**config.mk**
```make
export PLATFORM = asap7
export DESIGN_NAME = oam_dma_ctrl
export DESIGN_NICKNAME = d
export VERILOG_FILES = /design/src/rtl/oam_dma_ctrl.sv
export SDC_FILE = /design/constraint.sdc
export NUM_CORES = 1
export LEC_CHECK = 0
export ABC_AREA = 1
export BUFFER_PORTS_ARGS = -buffer_cell BUFx2_ASAP7_75t_R
export CAP_MARGIN = 20
export CORE_MARGIN = 2
export CORE_UTILIZATION = 49
export CORNER = TC
export CTS_CLUSTER_DIAMETER = 25
export DETAILED_ROUTE_END_ITERATION = 8
export GPL_TIMING_DRIVEN = 0
export PLACE_DENSITY = 0.79
export SLEW_MARGIN = 20
export SYNTH_ARGS = -nofsm -noshare
export SYNTH_HDL_FRONTEND = slang
export SYNTH_SLANG_ARGS = --single-unit
```
**constraint.sdc**
```tcl
# times in ps, capacitances in fF
create_clock -name clk -period 240 [get_ports clk]
set_input_delay 24 -clock clk [delete_from_list [all_inputs] [get_ports clk]]
set_output_delay 24 -clock clk [all_outputs]
set_load 0.5 [all_outputs]
```
**src/rtl/oam_dma_ctrl.sv**
```systemverilog
// OAM DMA controller: owns FF46 and arbitrates the CPU bus between the CPU and the OAM copy engine.
// Build option OAM_DMA_CPU_LOCKOUT_EN: CPU is locked out of non-HRAM space while DMA runs (otherwise cycle-stealing).
module oam_dma_ctrl #(
    parameter logic [15:0] OAM_BASE    = 16'hFE00,
    parameter int          DMA_LEN     = 160,
    parameter logic [15:0] REG_ADDR    = 16'hFF46,
    parameter int          START_DELAY = 1
) (
    input  logic        clk,
    input  logic        reset,
    input  logic [15:0] cpu_addr,
    input  logic [7:0]  cpu_data_w,
    input  logic        cpu_do_write,
    output logic [7:0]  cpu_data_r,
    output logic [15:0] bus_addr,
    output logic [7:0]  bus_data_w,
    output logic        bus_do_write,
    input  logic [7:0]  bus_data_r,
    output logic        dma_active
);

    typedef enum logic [1:0] {IDLE, START, READ, WRITE} state_t;

    typedef struct packed {
        logic [15:0] addr;
        logic [7:0]  data;
        logic        we;
    } bus_req_t;

    localparam logic [7:0] LAST = 8'(DMA_LEN - 1);
    localparam logic [1:0] DLY  = 2'(START_DELAY);

    state_t     state, state_nx;
    logic [7:0] dma_reg, dma_reg_nx;
    logic [7:0] count, count_nx;
    logic [7:0] latch, latch_nx;
    logic [1:0] dly, dly_nx;

    logic       reg_hit, reg_wr, hi_hit, cpu_prio, xfer;
    logic       dma_go, cpu_blocked;
    logic [7:0] src_hi;
    bus_req_t   cpu_req, dma_req, bus_req;

    assign reg_hit    = (cpu_addr == REG_ADDR);
    assign reg_wr     = reg_hit && cpu_do_write;
    assign hi_hit     = (cpu_addr[15:7] == 9'h1FF);   // FF80-FFFF: HRAM and IE
    assign cpu_prio   = reg_hit || hi_hit;
    assign xfer       = (state == READ) || (state == WRITE);
    assign dma_active = (state != IDLE);

`ifdef OAM_DMA_CPU_LOCKOUT_EN
    assign dma_go      = xfer && !cpu_prio;
    assign cpu_blocked = dma_active && !cpu_prio;
`else
    // CPU keeps the bus except while it touches the unused FEA0-FEFF hole.
    logic cpu_idle;
    assign cpu_idle    = (cpu_addr >= 16'hFEA0) && (cpu_addr <= 16'hFEFF);
    assign dma_go      = xfer && cpu_idle;
    assign cpu_blocked = dma_go;
`endif

    // E000-FFFF sources alias back onto WRAM.
    assign src_hi = (dma_reg < 8'hE0) ? dma_reg : dma_reg - 8'h20;

    always_comb begin
        dma_req = '{addr: {src_hi, count}, data: 8'h00, we: 1'b0};
        if (state == WRITE)
            dma_req = '{addr: OAM_BASE + {8'h00, count}, data: latch, we: 1'b1};
    end

    assign cpu_req = '{addr: cpu_addr, data: cpu_data_w,
                       we: cpu_do_write && !reg_hit && !cpu_blocked};
    assign bus_req = dma_go ? dma_req : cpu_req;

    assign bus_addr     = bus_req.addr;
    assign bus_data_w   = bus_req.data;
    assign bus_do_write = bus_req.we;

    assign cpu_data_r = reg_hit     ? dma_reg :
                        cpu_blocked ? 8'hFF   : bus_data_r;

    always_comb begin
        state_nx   = state;
        dma_reg_nx = dma_reg;
        count_nx   = count;
        latch_nx   = latch;
        dly_nx     = dly;
        case (state)
            START: begin
                if (dly <= 2'd1) state_nx = READ;
                else             dly_nx   = dly - 2'd1;
            end
            READ: begin
                if (dma_go) begin
                    latch_nx = bus_data_r;
                    state_nx = WRITE;
                end
            end
            WRITE: begin
                if (dma_go) begin
                    if (count == LAST) begin
                        state_nx = IDLE;
                    end else begin
                        count_nx = count + 8'd1;
                        state_nx = READ;
                    end
                end
            end
            default: ;
        endcase
        // A register write (re)starts the transfer from byte 0 in any state.
        if (reg_wr) begin
            dma_reg_nx = cpu_data_w;
            count_nx   = 8'h00;
            dly_nx     = DLY;
            state_nx   = (START_DELAY == 0) ? READ : START;
        end
    end

    always_ff @(posedge clk) begin
        if (reset) begin
            state   <= IDLE;
            dma_reg <= 8'h00;
            count   <= 8'h00;
            latch   <= 8'h00;
            dly     <= 2'd0;
        end else begin
            state   <= state_nx;
            dma_reg <= dma_reg_nx;
            count   <= count_nx;
            latch   <= latch_nx;
            dly     <= dly_nx;
        end
    end

endmodule
```
**asap7_excerpts/config.mk**
```make
# From asap7/config.mk (excerpt)
# The design's config.mk overrides what is set with ?=.
export DONT_USE_CELLS          = *x1p*_ASAP7* *xp*_ASAP7*
export DONT_USE_CELLS          += SDF* ICG*
export PLACE_DENSITY ?= 0.60
export MIN_ROUTING_LAYER       ?= M2
export MIN_CLK_ROUTING_LAYER   ?= M4
export MAX_ROUTING_LAYER       ?= M7
```
**asap7_excerpts/tech.lef**
```lef
# From asap7/lef/asap7_tech_1x_201209.lef (excerpt)
LAYER M2
  TYPE ROUTING ;
  DIRECTION HORIZONTAL ;
  WIDTH 0.018 ;
  PITCH 0.045 0.036 ;
END M2
LAYER M3
  TYPE ROUTING ;
  DIRECTION VERTICAL ;
  PITCH 0.036 ;
  WIDTH 0.018 ;
END M3
LAYER M4
  TYPE ROUTING ;
  DIRECTION HORIZONTAL ;
  PITCH 0.048 ;
  WIDTH 0.024 ;
END M4
LAYER M5
  TYPE ROUTING ;
  DIRECTION VERTICAL ;
  PITCH 0.048 ;
  WIDTH 0.024 ;
END M5
LAYER M6
  TYPE ROUTING ;
  DIRECTION HORIZONTAL ;
  PITCH 0.064 ;
  WIDTH 0.032 ;
END M6
LAYER M7
  TYPE ROUTING ;
  DIRECTION VERTICAL ;
  PITCH 0.064 ;
  WIDTH 0.032 ;
  TYPE ROUTING ;
  DIRECTION VERTICAL ;
END M7
# From asap7/lef/asap7sc7p5t_28_R_1x_220121a.lef (excerpt)
SITE asap7sc7p5t
  CLASS CORE ;
  SIZE 0.054 BY 0.270 ;
END asap7sc7p5t
```
**asap7_excerpts/setRC.tcl**
```tcl
# From asap7/setRC.tcl (excerpt)
# kohm/um and fF/um, for estimates until the routed wires are extracted.
set_layer_rc -layer M2 -resistance 4.62311E-02 -capacitance 1.84542E-01
set_layer_rc -layer M3 -resistance 3.63251E-02 -capacitance 1.53955E-01
set_layer_rc -layer M4 -resistance 2.03083E-02 -capacitance 1.89434E-01
set_layer_rc -layer M5 -resistance 1.93005E-02 -capacitance 1.71593E-01
set_layer_rc -layer M6 -resistance 1.18619E-02 -capacitance 1.76146E-01
set_layer_rc -layer M7 -resistance 1.25311E-02 -capacitance 1.47030E-01
set_wire_rc -signal -resistance 3.23151E-02 -capacitance 1.73323E-01
set_wire_rc -clock -resistance 5.13971E-02 -capacitance 1.44549E-01
```
**asap7_excerpts/cells.lib**
```liberty
/* Parts of the Liberty data used for synthesis and timing (excerpt, values as in the source).
   Cells: for some kinds of gate, the type with the most instances after synthesis of the first run.
   Some cells of the worst setup path after layout of the first run are included. Delay tables are
   given for some arcs of that path. Further tables are examples, with their first few index points
   only. All files have the units and conditions of the first. Everything else is left out. */
/* asap7/lib/NLDM/asap7sc7p5t_AO_RVT_TT_nldm_211120.lib.gz */
library (asap7sc7p5t_AO_RVT_TT_nldm_211120) {
  delay_model : table_lookup;
  capacitive_load_unit (1,ff);
  leakage_power_unit : "1pW";
  time_unit : "1ps";
  voltage_unit : "1V";
  input_threshold_pct_fall : 50;
  input_threshold_pct_rise : 50;
  nom_temperature : 25;
  nom_voltage : 0.7;
  output_threshold_pct_fall : 50;
  output_threshold_pct_rise : 50;
  slew_lower_threshold_pct_fall : 10;
  slew_lower_threshold_pct_rise : 10;
  slew_upper_threshold_pct_fall : 90;
  slew_upper_threshold_pct_rise : 90;
  operating_conditions (PVT_0P7V_25C) {
    process : 1;
    temperature : 25;
    voltage : 0.7;
  }
  power_lut_template (power_template_7x7_x1) {
    variable_1 : input_transition_time;
    variable_2 : total_output_net_capacitance;
  }
  cell (AOI21x1_ASAP7_75t_R) {
    area : 0.11664;
    leakage_power () {
      value : 126.959;
    }
    pin (Y) {
      direction : output;
      function : "(!A1 * !B) + (!A2 * !B)";
      internal_power () {
        related_pin : "B";
        when : "(!A1 * !A2)";
        rise_power (power_template_7x7_x1) {
          index_1 ("5, 10");
          index_2 ("0.36, 0.72, 1.44");
          values ( \
            "0.253657, 0.257604, 0.26242", \
            "0.247912, 0.252821, 0.257262" \
          );
        }
      }
    }
    pin (A1) {
      direction : input;
      capacitance : 1.11252;
      rise_capacitance : 1.09883;
      fall_capacitance : 1.11252;
    }
    pin (A2) {
      direction : input;
      capacitance : 0.963289;
      rise_capacitance : 0.963289;
      fall_capacitance : 0.962465;
    }
    pin (B) {
      direction : input;
      capacitance : 1.13437;
      rise_capacitance : 1.13437;
      fall_capacitance : 1.1324;
    }
  }
}
/* asap7/lib/NLDM/asap7sc7p5t_INVBUF_RVT_TT_nldm_220122.lib.gz */
library (asap7sc7p5t_INVBUF_RVT_TT_nldm_211120) {
  lu_table_template (delay_template_7x7_x1) {
    variable_1 : input_net_transition;
    variable_2 : total_output_net_capacitance;
  }
  cell (BUFx6f_ASAP7_75t_R) {
    area : 0.1458;
    pin (Y) {
      direction : output;
      function : "A";
      timing () {
        related_pin : "A";
        timing_sense : positive_unate;
        timing_type : combinational;
        cell_fall (delay_template_7x7_x1) {
          index_1 ("5, 10, 20, 40, 80, 160, 320");
          index_2 ("2.88, 5.76, 11.52, 23.04, 46.08, 92.16, 184.32");
          values ( \
            "15.8558, 18.1043, 21.8641, 28.5753, 41.4033, 66.7055, 117.228", \
            "17.6858, 19.9362, 23.7036, 30.4251, 43.2495, 68.5685, 119.083", \
            "21.2604, 23.4789, 27.2467, 33.9522, 46.7578, 72.028, 122.543", \
            "27.2737, 29.6023, 33.501, 40.2615, 53.0502, 78.4474, 128.971", \
            "35.5785, 38.1133, 42.1747, 49.1103, 61.9839, 87.2891, 137.748", \
            "46.8189, 49.6562, 54.0969, 61.3466, 74.2953, 99.6163, 150.213", \
            "62.2754, 65.5446, 70.569, 78.3292, 91.6669, 116.761, 167" \
          );
        }
      }
    }
    pin (A) {
      direction : input;
      capacitance : 1.20287;
      rise_capacitance : 1.20169;
      fall_capacitance : 1.20287;
    }
  }
  cell (INVx1_ASAP7_75t_R) {
    area : 0.04374;
    leakage_power () {
      value : 51.1588;
    }
    pin (Y) {
      direction : output;
      function : "!A";
    }
    pin (A) {
      direction : input;
      capacitance : 0.619928;
      rise_capacitance : 0.619928;
      fall_capacitance : 0.619647;
    }
  }
}
/* asap7/lib/NLDM/asap7sc7p5t_OA_RVT_TT_nldm_211120.lib.gz */
library (asap7sc7p5t_OA_RVT_TT_nldm_211120) {
  lu_table_template (delay_template_7x7_x1) {
    variable_1 : input_net_transition;
    variable_2 : total_output_net_capacitance;
  }
  cell (OA21x2_ASAP7_75t_R) {
    area : 0.10206;
    pin (Y) {
      direction : output;
      function : "(A1 * B) + (A2 * B)";
      timing () {
        related_pin : "A1";
        timing_sense : positive_unate;
        timing_type : combinational;
        cell_rise (delay_template_7x7_x1) {
          index_1 ("5, 10, 20, 40, 80, 160, 320");
          index_2 ("1.44, 2.88, 5.76, 11.52, 23.04, 46.08, 92.16");
          values ( \
            "21.0349, 24.7127, 31.0961, 42.888, 65.8592, 111.526, 202.702", \
            "22.5516, 26.2269, 32.6024, 44.4034, 67.3865, 113.053, 204.213", \
            "25.8528, 29.4723, 35.859, 47.6353, 70.6087, 116.278, 207.46", \
            "31.4207, 35.1185, 41.488, 53.3278, 76.3307, 122.024, 213.208", \
            "39.0918, 42.889, 49.3248, 61.2205, 84.3366, 130.022, 221.215", \
            "49.5126, 53.5061, 60.0619, 71.9549, 95.0135, 140.977, 232.102", \
            "62.9081, 67.4055, 74.4146, 86.3333, 109.276, 155.125, 246.276" \
          );
        }
      }
    }
    pin (A1) {
      direction : input;
      capacitance : 0.554684;
      rise_capacitance : 0.547145;
      fall_capacitance : 0.554684;
    }
    pin (A2) {
      direction : input;
      capacitance : 0.584891;
      rise_capacitance : 0.583924;
      fall_capacitance : 0.584891;
    }
    pin (B) {
      direction : input;
      capacitance : 0.572654;
      rise_capacitance : 0.572654;
      fall_capacitance : 0.565111;
    }
  }
}
/* asap7/lib/NLDM/asap7sc7p5t_SEQ_RVT_TT_nldm_220123.lib */
library (asap7sc7p5t_SEQ_RVT_TT_nldm_220123) {
  lu_table_template (delay_template_7x7) {
    variable_1 : input_net_transition;
    variable_2 : total_output_net_capacitance;
  }
  power_lut_template (passive_power_template_7x1) {
    variable_1 : input_transition_time;
  }
  cell (DFFHQNx1_ASAP7_75t_R) {
    area : 0.2916;
    leakage_power () {
      value : 229.737;
    }
    pin (QN) {
      direction : output;
      function : "IQN";
      timing () {
        related_pin : "CLK";
        timing_sense : non_unate;
        timing_type : rising_edge;
        cell_fall (delay_template_7x7) {
          index_1 ("5, 10, 20, 40, 80, 160, 320");
          index_2 ("0.72, 1.44, 2.88, 5.76, 11.52, 23.04, 46.08");
          values ( \
            "45.3965, 50.6291, 58.9449, 71.3712, 92.0028, 130.155, 205.035", \
            "47.1353, 52.3665, 60.6831, 73.1098, 93.7363, 131.906, 206.78", \
            "50.4067, 55.6394, 63.9543, 76.3841, 97.0178, 135.181, 210.049", \
            "56.0443, 61.2689, 69.5821, 82.014, 102.663, 140.816, 215.688", \
            "63.7522, 69.0054, 77.3232, 89.7627, 110.403, 148.556, 223.446", \
            "74.2208, 79.4393, 87.7537, 100.194, 120.85, 159.017, 233.905", \
            "88.24, 93.4425, 101.744, 114.199, 134.848, 173.039, 247.907" \
          );
        }
      }
    }
    pin (CLK) {
      direction : input;
      capacitance : 0.474736;
      rise_capacitance : 0.474467;
      fall_capacitance : 0.474736;
      internal_power () {
        when : "(!D * !QN)";
        fall_power (passive_power_template_7x1) {
          index_1 ("5, 10, 20");
          values ( \
            "0.573837, 0.570405, 0.564506" \
          );
        }
      }
    }
    pin (D) {
      direction : input;
      capacitance : 0.558822;
      rise_capacitance : 0.558822;
      fall_capacitance : 0.555706;
    }
    ff (IQN,IQNN) {
      clocked_on : "CLK";
      next_state : "!D";
    }
  }
}
```
=== The excerpt's cells in the synthesized netlist of the first run ===
{| class="wikitable"
|+ Cells by type
! cell !! number !! area of all instances (um2)
|-
| INVx1 || 46 || 2.012
|-
| AOI21x1 || 29 || 3.383
|-
| DFFHQNx1 || 28 || 8.165
|-
| OA21x2 || 8 || 0.816
|-
| BUFx6f || 2 || 0.292
|-
| other types (25) || 153 || 17.394
|-
| all cells || 266 || 32.061
|}

=== Cell delays on the worst setup path of the routed design of the first run ===
With extracted wires. A load is pins plus wire; the timer also models wire resistance, so a delay can differ from the table's value at that load.

* Path kind: reg-to-output
* Clock arrival at the launching flip-flop: 53.8 ps

{| class="wikitable"
|+ Arcs
! cell !! pins !! edge in and out !! wire delay to the input (ps) !! input transition (ps) !! load (fF) !! cell delay (ps)
|-
| DFFHQNx1 || CLK to QN || rise to fall || 0.0 || 51.0 || 1.70 || 64.8
|-
| BUFx6f || A to Y || fall to fall || 0.2 || 27.2 || 3.34 || 23.6
|-
| BUFx3 || A to Y || fall to fall || 0.3 || 9.2 || 6.59 || 24.6
|-
| NAND2x2 || A to Y || fall to rise || 1.0 || 20.6 || 2.09 || 17.1
|-
| BUFx6f || A to Y || rise to rise || 0.2 || 21.4 || 7.39 || 22.8
|-
| OA21x2 || A1 to Y || rise to rise || 2.5 || 18.0 || 0.79 || 23.6
|-
| BUFx3 || A to Y || rise to rise || 0.1 || 9.3 || 0.72 || 15.7
|}

* Arrival time: 250.3 ps
* Data required time: 216.0 ps
* Path slack: -34.3 ps

==> impl_summary.md, run 1 <==
Yosys
A synthesized cell averages approximately 0.12 um^2. The netlist uses 30 different library cells. The register area share after synthesis is 0.255. The synthesized netlist net count is 301. The netlist area before placement is about 32 um^2. The fraction of post-synthesis cell area in the top cell type by area is 0.255.

By area the synthesized netlist is led by DFFHQNx1, AOI21x1, NAND2x1. For this run, the number of Yosys warnings is 1. The largest total area in the synthesized netlist belongs to DFFHQNx1. The cell count after synthesis is 266. Counting flops and latches in the post-synthesis netlist gives 28.

Floorplanning
In this run the horizontal extent of the chip is about 12 um. In this run the count of I/O pins placed on the die edge is 69. For this configuration, the core starts out at a cell density of 0.512.

The standard-cell row count is 29. In this run the vertical extent of the chip is about 12 um. The die covers 146 um^2. In this run the standard cell core region covers 62.6 um^2.

Timing
The top achievable clock speed is between 3000 and 4000 MHz. At the pin with the least slew margin, the transition time is slightly above 70 ps. The setup clock skew after layout is about 4.6 ps. The final critical-path share of the clock period is 1.14. Setup violations remaining at the end of the flow were counted as approximately 40. Setup repair after global routing could not meet its margin everywhere. Measured against its own limit, the worst slew margin works out to 0.774. The max-slew violation total from the final report is 0.

The shortest clock period the worst path allows after layout is ~270 ps. The number of hold-slack violations in the final timing report is 0. After layout, the worst setup slack is -34.3 ps.

Finish
Registers take 8.16 um^2. 0 antenna diodes ended up in the layout. Leaving out fill and tap cells, the most frequent cells in the layout are BUFx2, INVx1, BUFx3, AOI21x1, DFFHQNx1. The layout-stage area growth over the synthesis result is 32.7%.

Counting the fill cells in the layout gives roughly 330. The library cell used most frequently in the layout, excluding fill and tap cells, is BUFx2. Measured on the finished design, the core utilization comes to 0.680. After the last flow step, the layout net total stands at about 400. The share of final-layout standard cells stronger than drive strength 1 is 0.453. The multi-input combinational cells in the finished layout cover a total of around 21 um^2.

Run status
The final reports fail on setup timing. The flow ran to the end, but the final reports show violations.

Clock network
TritonCTS built the clock tree. The tree is rooted in a BUFx2. The clock passes through at most 2 buffers. The clock slew seen by the registers of the worst setup and hold paths is about 50 ps. The tree built by TritonCTS fans out to 28 sinks. Clock tree synthesis inserted a total of 3 buffers. The clock insertion delay at the later pin of the skew report is 54 ps.

The maximum level of the CTS H-tree is 1.

Global route
The total global routing track utilization is 0.0636. The aggregate global routing overflow is 0. The first global-routing pass estimated 1230 um of wire. The number of global-route vias before repair came to 2,475. The largest net degree at the start of global routing is 17.

Placement
The pre-CTS setup slack is -30.3 ps. Once detailed placement completed, the half-perimeter wirelength came to between 600 and 700 um. The last weighted congestion value of the routability-driven placer is 0.533. The number of buffers added on ports is 67.

Worst setup path
The startpoint type of the worst setup path is a register. Of all nets on the critical path, the largest fanout is 9. The critical path is of the reg2out type. The worst path arrival time is 250 ps. The worst setup path is captured at an output pin. The required time reported for the critical path endpoint is ~220 ps.

Hold path
The kind of path behind the tightest hold check is in2reg.

Route
For this run, design rule violations remaining after detail routing come to 0. The number of vias per cell after detailed routing is approximately 6.4. For this block, the routed nets add up to around 800 um of wire. For this run, the detailed router's first-pass iteration total came to 2. After detailed routing, the average wire length per cell comes to 1.91 um.

The routed layout has around 2.7k vias. For this block, the initial DRC count from the detailed router was 25. In this run the remaining antenna-violating nets after routing total 0.

Power and ir drop
Power spread over the standard cell area amounts to slightly below 6000 nW/um^2. The total power consumption of the routed design is about 0.25 mW. Across the VDD grid, the largest voltage drop is between 2 and 2.5 mV. The leakage component of the power is 39.6 nW.

Run
The number of max-cap violations is 0.
[worst paths after layout]
kind / start / cells past startpoint / endpoint / slack, ps
worst max-delay path: state[0]$_SDFFE_PP0P_ / 6 / bus_addr[13] / -34
worst min-delay path: reset / 3 / latch[4]$_SDFFE_PP0P_ / 7
worst max register to register: count[1]$_SDFFE_PP0P_ / 7 / count[5]$_SDFFE_PP0P_ / -20
worst min register to register: latch[3]$_SDFFE_PP0P_ / 1 / latch[3]$_SDFFE_PP0P_ / 60
[per-layer routing]
metal	global-route usage	wire length, um	share of wire	vias to the layer above
M7	0	0	0	-
M3	0.127	384	0.48	171
M4	0.0236	83	0.10	46
M1	-	-	-	1052
M2	0.137	296	0.37	1406
M5	0.0201	37	0.046	0
M6	0	0	0	0
[critical path: stages, from the launching register on]
cell and delay, ps:
DFFHQNx1 65, BUFx6f 24, BUFx3 25, NAND2x2 17
BUFx6f 23, OA21x2 24, BUFx3 16
[per-stage QoR]
stage	setup TNS, ps	cells	hold slack (ps)	area [um^2]
floorplan	0	266	35.9	32.3
global placement	-747	391	56.6	38.8
detailed placement	-804	391	56.8	38.8
CTS	-981	416	5.30	41.7
global route	-1439	420	5.74	42.6
finish	-1102	420	6.85	42.6
[cells in the mapped netlist]
library cell	n
OA21x2	8
NOR2x2	5
BUFx3	1
BUFx2	6
OR3x1	1
BUFx6f	2
OAI22x1	1
OAI21x1	12
DFFHQNx1	28
INVx3	1
AO22x1	8
XNOR2x2	1
NAND2x1	24
INVx1	46
INVx4	1
NAND3x1	11
AOI21x1	29
NAND3x2	2
AO21x1	9
XOR2x2	6
NOR3x1	4
AND4x1	1
AOI211x1	8
NOR2x1	20
AND3x1	12
NAND2x2	6
OR4x1	1
INVx2	2
BUFx4f	1
AND2x2	9
[timing repair]
action,4_1_cts,5_1_grt
hold buffers,9,0
resized for setup,36,26
setup buffers,11,3
endpoints found under the hold margin,16,0
pin swaps,12,2
gates cloned,1,2
setup endpoints to repair,42,41
[final cells by class]
class | instances | area share
clock buffer | 3 | 0.00514
sequential | 28 | 0.192
timing repair buffer | 92 | 0.177
buffer | 10 | 0.0301
clock inverter | 1 | 0.00171
multi-input combinational | 178 | 0.500
tap | 58 | 0.0397
inverter | 50 | 0.0545
[report_power, final]
| group | leakage [nW] | internal (mW) | switching, mW | total, mW |
|---|---|---|---|---|
| clock network | 0.281 | 0.0150 | 0.0450 | 0.0599 |
| registers | 6.12 | 0.137 | 0.000000365 | 0.137 |
| logic | 33.2 | 0.0292 | 0.0242 | 0.0535 |
[kinds of logic after synthesis]
group / after synthesis / share of synthesized area
AO/OA/AOI/OAI: 75 / 0.280
XOR/XNOR: 7 / 0.0350
buffers and inverters: 60 / 0.101
flip-flops: 28 / 0.255
AND/OR/NAND/NOR: 96 / 0.330
No activity file was read; power rests on OpenSTA's default activity.
==> inputs of run 2 (changes only) <==
--- a/config.mk
+++ b/config.mk
@@ -15,6 +15,7 @@
 export DETAILED_ROUTE_END_ITERATION = 8
 export GPL_TIMING_DRIVEN = 0
 export PLACE_DENSITY = 0.79
+export RECOVER_POWER = 25
 export SLEW_MARGIN = 20
 export SYNTH_ARGS = -nofsm -noshare
 export SYNTH_HDL_FRONTEND = slang
==> impl_summary.md, run 2 (same netlist as run 1, synthesis figures left out) <==
Run status
The flow ran to the end, but the final reports show violations. The checks that failed: setup timing.

Worst setup path
The largest fanout of any net on the critical path is 9. The worst path arrival time is between 200 and 300 ps. The worst setup path is launched from a register. Together, buffers and inverters on the worst path number 4.

The worst reg-to-reg path cell count is 7. The signal on the critical path passes through BUFx6f -> BUFx3 -> NAND2x2 -> BUFx6f -> OA21x2 -> BUFx3. The endpoint of the lowest-slack register-to-register path is count[5]$_SDFFE_PP0P_. In this design, the stage delay of the slowest critical-path cell is around 65 ps.

The endpoint type of the worst setup path is an output pin. The cell with the largest stage delay on the worst path is DFFHQNx1. For flop-to-flop paths, the worst setup slack is -20 ps.

The kind of cell with the highest combined delay on the critical path is buffers and inverters. The worst register-to-register path begins at count[1]$_SDFFE_PP0P_. The required time reported for the critical path endpoint is about 220 ps. The critical path in this run is classified as reg2out.

Floorplanning
The floorplan step set the die height to 12.1 um. After floorplanning, the core was divided into 29 placement rows. For this configuration, the core starts out at a cell density of 0.512.

Pin placement for this block handled 69 I/O pins. The floorplan step defined a die boundary enclosing around 150 um^2. The floorplan step set the die width to ~12 um. The region available for standard cell placement spans approximately 63 um^2.

Timing
The relative slew slack is 0.614. The transition time at the pin with the least slew margin is 124 ps. The number of hold-slack violations in the final timing report was 0. The worst path in the final design needs a cycle of 274 ps, including I/O delays and setup. Setup repair after global routing could not meet its margin everywhere. For this run, the top clock speed supported by timing is about 3600 MHz. The final-report setup violation count is 41. The max-slew violation total from the final report is 0. The final critical-path share of the clock period is 1.14. Across all setup checks in the final design, the least slack found is -34.4 ps. On the final layout, the worst hold slack is slightly below 7 ps. The setup clock skew after layout is a little under 5 ps.

Route
The post-route antenna net violation count is 0. The average wire per cell in the routed design is approximately 1.9 um. After detailed routing, the total wire length is around 800 um. The detailed-router iteration count before antenna repair is 2.

The detailed-route DRC error count is 0. The total via count after detailed routing is about 2.6k. In the routed layout, each cell is associated on average with a via count of roughly 6.3.

After the first detailed-routing iteration, the DRC count stood at 26.

Finish
The final core utilization is 0.677. The most common library cell in the layout ignoring fill and taps is BUFx2. The number of antenna diodes in the final layout is 0.

The number of nets in the layout is ~400. The top cell types in the final layout, fill and taps aside, are BUFx2, INVx1, BUFx3, AOI21x1, DFFHQNx1. Fill cells in the final layout number 333. The layout-stage area growth over the synthesis result is 32.2%. Of the cells placed in the final design, the portion with a size suffix greater than 1 is 0.445.

Hold path
The kind of path behind the tightest hold check is in2reg. The sink of the worst hold path is latch[4]$_SDFFE_PP0P_. The number of cells traversed by the worst hold path is 3.

The hold path startpoint is reset.

Power and ir drop
The total power consumption of the routed design is 0.249 mW. In this run the power density over the cells is between 5000 and 6000 nW/um^2. The leakage component of the power is between 30 and 40 nW. The worst-case IR drop observed on VDD is between 2 and 2.5 mV.

Placement
Detailed placement ended at an HPWL of between 600 and 700 um. Routability-driven placement finished with a final weighted congestion of about 0.53. Input and output buffers added on the ports amount to 67.

Global route
The total global routing track utilization is 0.0636. The first global-routing pass estimated roughly 1200 um of wire. Entering global routing, the biggest net connects 17 pins. The number of global-route vias before repair came to between 2k and 2.5k. For this run the aggregate overflow at the end of global routing stands at 0.

Run
The number of max-cap violations is 0.

Clock network
TritonCTS built the clock tree. The number of buffers added by the clock tree synthesis step is 3. The master cell of the clock root buffer is BUFx2.

The tree built by TritonCTS fans out to 28 sinks. The clock insertion delay at the later pin of the skew report is approximately 54 ps. The clock slew seen by the registers of the worst setup and hold paths is between 50 and 60 ps. In this run the deepest clock path goes through 2 buffers. The maximum level of the CTS H-tree is 1.
-- run 2: cell count changes in the layout (fill, tap and decap cells not counted) --
cell	before	now
NAND3x2	2	1
INVx2	4	3
INVx3	2	1
NAND3x1	11	12
INVx1	44	46
-- run 2: tightest hold or removal path, delay by kind of cell --
kind / cells / cell delay, ps
compound gates: 1 / 15
buf+inv: 2 / 43
-- run 2: worst max-delay path by stage --
stage,from,endpoint,slack (ps),depth (start not counted)
2_1_floorplan,state[0]$_SDFFE_PP0P_,count[1]$_SDFFE_PP0P_,3,7
3_3_place_gp,cpu_addr[5],bus_addr[12],-29,9
3_5_place_dp,cpu_addr[5],bus_addr[13],-30,9
4_1_cts,state[1]$_SDFFE_PP0P_,bus_data_w[7],-33,7
5_1_grt,state[1]$_SDFFE_PP0P_,bus_addr[10],-42,6
6_report,state[0]$_SDFFE_PP0P_,bus_addr[13],-34,6
-- run 2: stage by stage --
step,cells,TNS (ps),setup WS (ps),area (um^2)
after floorplan,266,0,2.93,32.3
after global placement,391,-747,-29.2,38.8
after detailed placement,391,-804,-30.3,38.8
after CTS,416,-981,-33.1,41.7
after global routing,420,-1465,-41.8,42.4
final,420,-1133,-34.4,42.4
-- run 2: metal layers --
layer | part of all wire | GRT usage | routed length (um)
M7 | 0 | 0 | 0
M3 | 0.48 | 0.127 | 386
M6 | 0 | 0 | 0
M4 | 0.10 | 0.0236 | 80
M2 | 0.37 | 0.137 | 297
M5 | 0.045 | 0.0201 | 36
-- run 2: timing repair --
action	in CTS	in global routing
pin swaps	12	2
endpoints found under the hold margin	16	0
hold buffers	9	0
setup endpoints to repair	42	41
setup buffers	11	3
gates resized for setup	36	26
gates cloned	1	2
-- run 2: power breakdown --
group,leakage (nW),switching (mW),internal [mW]
Clock,0.281,0.0448,0.0149
Combinational,33.0,0.0239,0.0292
Sequential,6.12,0.000000365,0.137
Total,39.4,0.0687,0.181
-- run 2: area by class of cell --
cell class	instances	area, um^2	area share
Multi-Input combinational cell	178	21.1	0.499
Inverter	50	2.27	0.0537
Clock inverter	1	0.0729	0.00172
Tap cell	58	1.69	0.0399
Clock buffer	3	0.219	0.00516
Buffer	10	1.28	0.0303
Sequential cell	28	8.16	0.193
Timing Repair Buffer	92	7.54	0.178
==> inputs of run 3 (changes only) <==
--- a/config.mk
+++ b/config.mk
@@ -16,6 +16,7 @@
 export GPL_TIMING_DRIVEN = 0
 export PLACE_DENSITY = 0.79
 export RECOVER_POWER = 25
+export SKIP_CTS_REPAIR_TIMING = 1
 export SLEW_MARGIN = 20
 export SYNTH_ARGS = -nofsm -noshare
 export SYNTH_HDL_FRONTEND = slang
==> impl_summary.md, run 3 (same netlist as run 1, synthesis figures left out) <==
Run status
The flow ran to the end, but the final reports show violations. The checks that failed: setup timing.

Worst setup path
The endpoint type of the worst setup path is an output pin. The cell with the largest stage delay on the worst path is DFFHQNx1. Traced cell by cell, the critical path runs through BUFx6f -> NOR2x2 -> INVx2 -> NOR2x2 -> BUFx6f -> AO22x1 -> BUFx2.

The worst setup slack for register-to-register paths is approximately 0.65 ps. The delay of the slowest critical-path stage is between 60 and 70 ps. The worst path arrival time is between 200 and 300 ps.

In this design, the largest share of critical-path delay is due to buffers and inverters. In this run the critical register-to-register path is captured at state[0]$_SDFFE_PP0P_. Data on the critical path is required at its endpoint by around 220 ps. Of all nets on the critical path, the largest fanout is 6.

The worst setup path is launched from a register. The worst reg-to-reg path cell count is 10. The category of the critical setup timing path is reg2out. The number of buffers and inverters on the critical path is 4. The most critical setup path has its startpoint at state[1]$_SDFFE_PP0P_. In this run the critical register-to-register path is launched from state[1]$_SDFFE_PP0P_.

Clock network
After clock tree synthesis, the clock-pin slew on the worst setup and hold paths is slightly above 50 ps. TritonCTS built the clock tree. In this run the number of H-tree levels came out at 1.

The maximum root-to-sink buffer count is 2. The clock insertion delay at the later pin of the skew report is between 50 and 60 ps. The number of buffers added by the clock tree synthesis step is 3. Clock tree synthesis selected as its root buffer the cell BUFx2. The clock drives 28 sinks.

Route
The routed length on M3 is roughly 390 um. For this run, the detailed router's first-pass iteration total came to 2. The detailed-route DRC error count is 0.

Dividing the detail-routed via count by the number of cells gives around 6.2. Wires add up to about 800 um. After detailed routing, the average wire length per cell comes to ~1.9 um. For this block, the initial DRC count from the detailed router was 30. The detailed router placed ~2.7k vias in this run.

The wire length on M2 is 295 um. Summed over all nets, wire length on M4 after detailed routing comes to around 86 um. The post-route antenna net violation count is 0.

Floorplanning
After floorplanning, the core was divided into 29 placement rows. The floorplan step set the die height to approximately 12 um. The die covers around 150 um^2.

The starting density of the core is 0.512. The die boundary width is between 10 and 15 um. For this design the top-level I/O count stands at between 60 and 70. The core region is 62.6 um^2.

Placement
The placed instances occupy a cell area of roughly 39 um^2. At the end of routability-driven placement, the weighted congestion stood at about 0.53. The estimated wirelength of the detail-placed design is roughly 620 um. In this run the tool buffered the top-level ports with 67 buffer cells.

Global route
The aggregate global routing overflow is 0. Entering global routing, the biggest net connects 17 pins. In the global route stage, overall resource usage came out at 0.0598. The number of global-route vias before repair is about 2.3k.

The wire length of the first global-routing pass is around 1200 um.

Timing
In this run the tightest slew margin relative to its limit is 0.620. Setup violations remaining at the end of the flow were counted as 33. The setup clock skew after layout is between 4 and 5 ps.

The number of hold-slack violations in the final timing report is 0. The final sum of negative setup slack is -1156 ps. The transition time at the pin with the least slew margin is about 120 ps. The top achievable clock speed is about 3600 MHz. For the finished layout, the period the worst path requires is around 280 ps. Setup repair after global routing could not meet its margin everywhere. The max-slew violation total from the final report is 0. The worst-case setup margin in the final layout is -40.1 ps. The final critical-path share of the clock period is 1.17.

Finish
The share of final-layout standard cells stronger than drive strength 1 is 0.455. From synthesis to final layout, the design area changed by 33.0%. The finished cells cover about 43 um^2. The top cell types in the final layout, fill and taps aside, are BUFx2, INVx1, BUFx3, AOI21x1, DFFHQNx1.

After filler insertion, the fill cell instance count of the layout stands at around 330. The area taken by multi-input logic gates is 21.0 um^2. The number of nets in the layout is between 400 and 500. The most common library cell in the layout ignoring fill and taps is BUFx2. 0 antenna diodes ended up in the layout. The register area is 8.19 um^2.

Run
Across the run, the number of max-cap violations was 0.

Hold path
The startpoint identified for the worst hold timing path is reset. The sink of the worst hold path is latch[4]$_SDFFE_PP0P_. The kind of path behind the tightest hold check is in2reg. Along the worst hold path, the cell count comes to 3.

Power and ir drop
Summed over all cells, the static leakage comes to roughly 40 nW. The fraction of power spent switching nets is 0.277. The worst vdd rail ir drop is approximately 2.4 mV. The clock power share is 0.242. The power per standard cell area is between 5000 and 6000 nW/um^2. The internal power summed over all cells is 0.180 mW. The power share of the combinational group is 0.208. The analysis attributes to net switching a power of ~0.069 mW. The sequential cell fraction of total power is 0.550.
[run 3: cell types whose count changed in the layout (fill, tap and decap cells not counted)]
cell,change
AO22x2,-1
DFFHQNx1,-2
DFFHQNx2,+2
NOR2x2,-2
BUFx4f,+1
INVx1,-2
BUFx2,+6
BUFx6f,-1
INVx2,+2
AO22x1,+1
NOR2x1,+2
BUFx3,-1
[run 3: how the worst max path moves through the flow]
| stage | endpoint | depth (start not counted) |
|---|---|---|
| 2_1_floorplan | count[1]$_SDFFE_PP0P_ | 7 |
| 3_5_place_dp | bus_addr[13] | 9 |
| 4_1_cts | bus_data_w[7] | 7 |
| 5_1_grt | bus_addr[14] | 6 |
| 6_report | bus_data_w[4] | 7 |
| 3_3_place_gp | bus_addr[12] | 9 |
[run 3: power by group through the flow]
stage | combinational, mW | clock, mW | sequential (mW)
2_1_floorplan | 0.0216 | 0 | 0.143
3_3_place_gp | 0.0464 | 0 | 0.143
3_5_place_dp | 0.0467 | 0 | 0.143
4_1_cts | 0.0468 | 0.0602 | 0.137
5_1_grt | 0.0542 | 0.0642 | 0.137
6_report | 0.0516 | 0.0602 | 0.137
[run 3: cell type report]
cell class | instances | share of cell area
inverters | 50 | 0.0540
plain buffers | 10 | 0.0294
clock inverters | 1 | 0.00171
clock buffers | 3 | 0.00513
flip-flops and latches | 28 | 0.192
multi-input cells | 178 | 0.493
repair buffers | 97 | 0.185
well taps | 58 | 0.0397
[run 3: routing by layer]
metal / share of wire / GRT usage / vias to the layer above
M1: - / - / 1063
M6: 0 / 0 / 0
M3: 0.48 / 0.112 / 153
M2: 0.37 / 0.134 / 1393
M4: 0.11 / 0.0244 / 44
M5: 0.042 / 0.0209 / 0
M7: 0 / 0 / -
[run 3: worst reg2reg max path: stages, from the launching register on]
cell and delay, ps:
DFFHQNx1 64, BUFx6f 24, NOR2x2 13, INVx2 12
NOR2x2 18, BUFx6f 26, BUFx3 19, BUFx3 18
NOR2x1 12, NAND2x1 11, AOI21x1 12
[run 3: stage by stage]
step	hold slack, ps	power [mW]	worst slack (ps)	util	instances
final	6.09	0.248	-40.1	0.681	425
after global routing	5.54	0.255	-48.5	0.681	425
after CTS	-10.8	0.244	-91.5	0.625	395
after floorplan	35.9	0.165	2.93	-	266
after global placement	56.6	0.190	-29.2	0.620	391
after detailed placement	56.8	0.190	-30.3	0.620	391
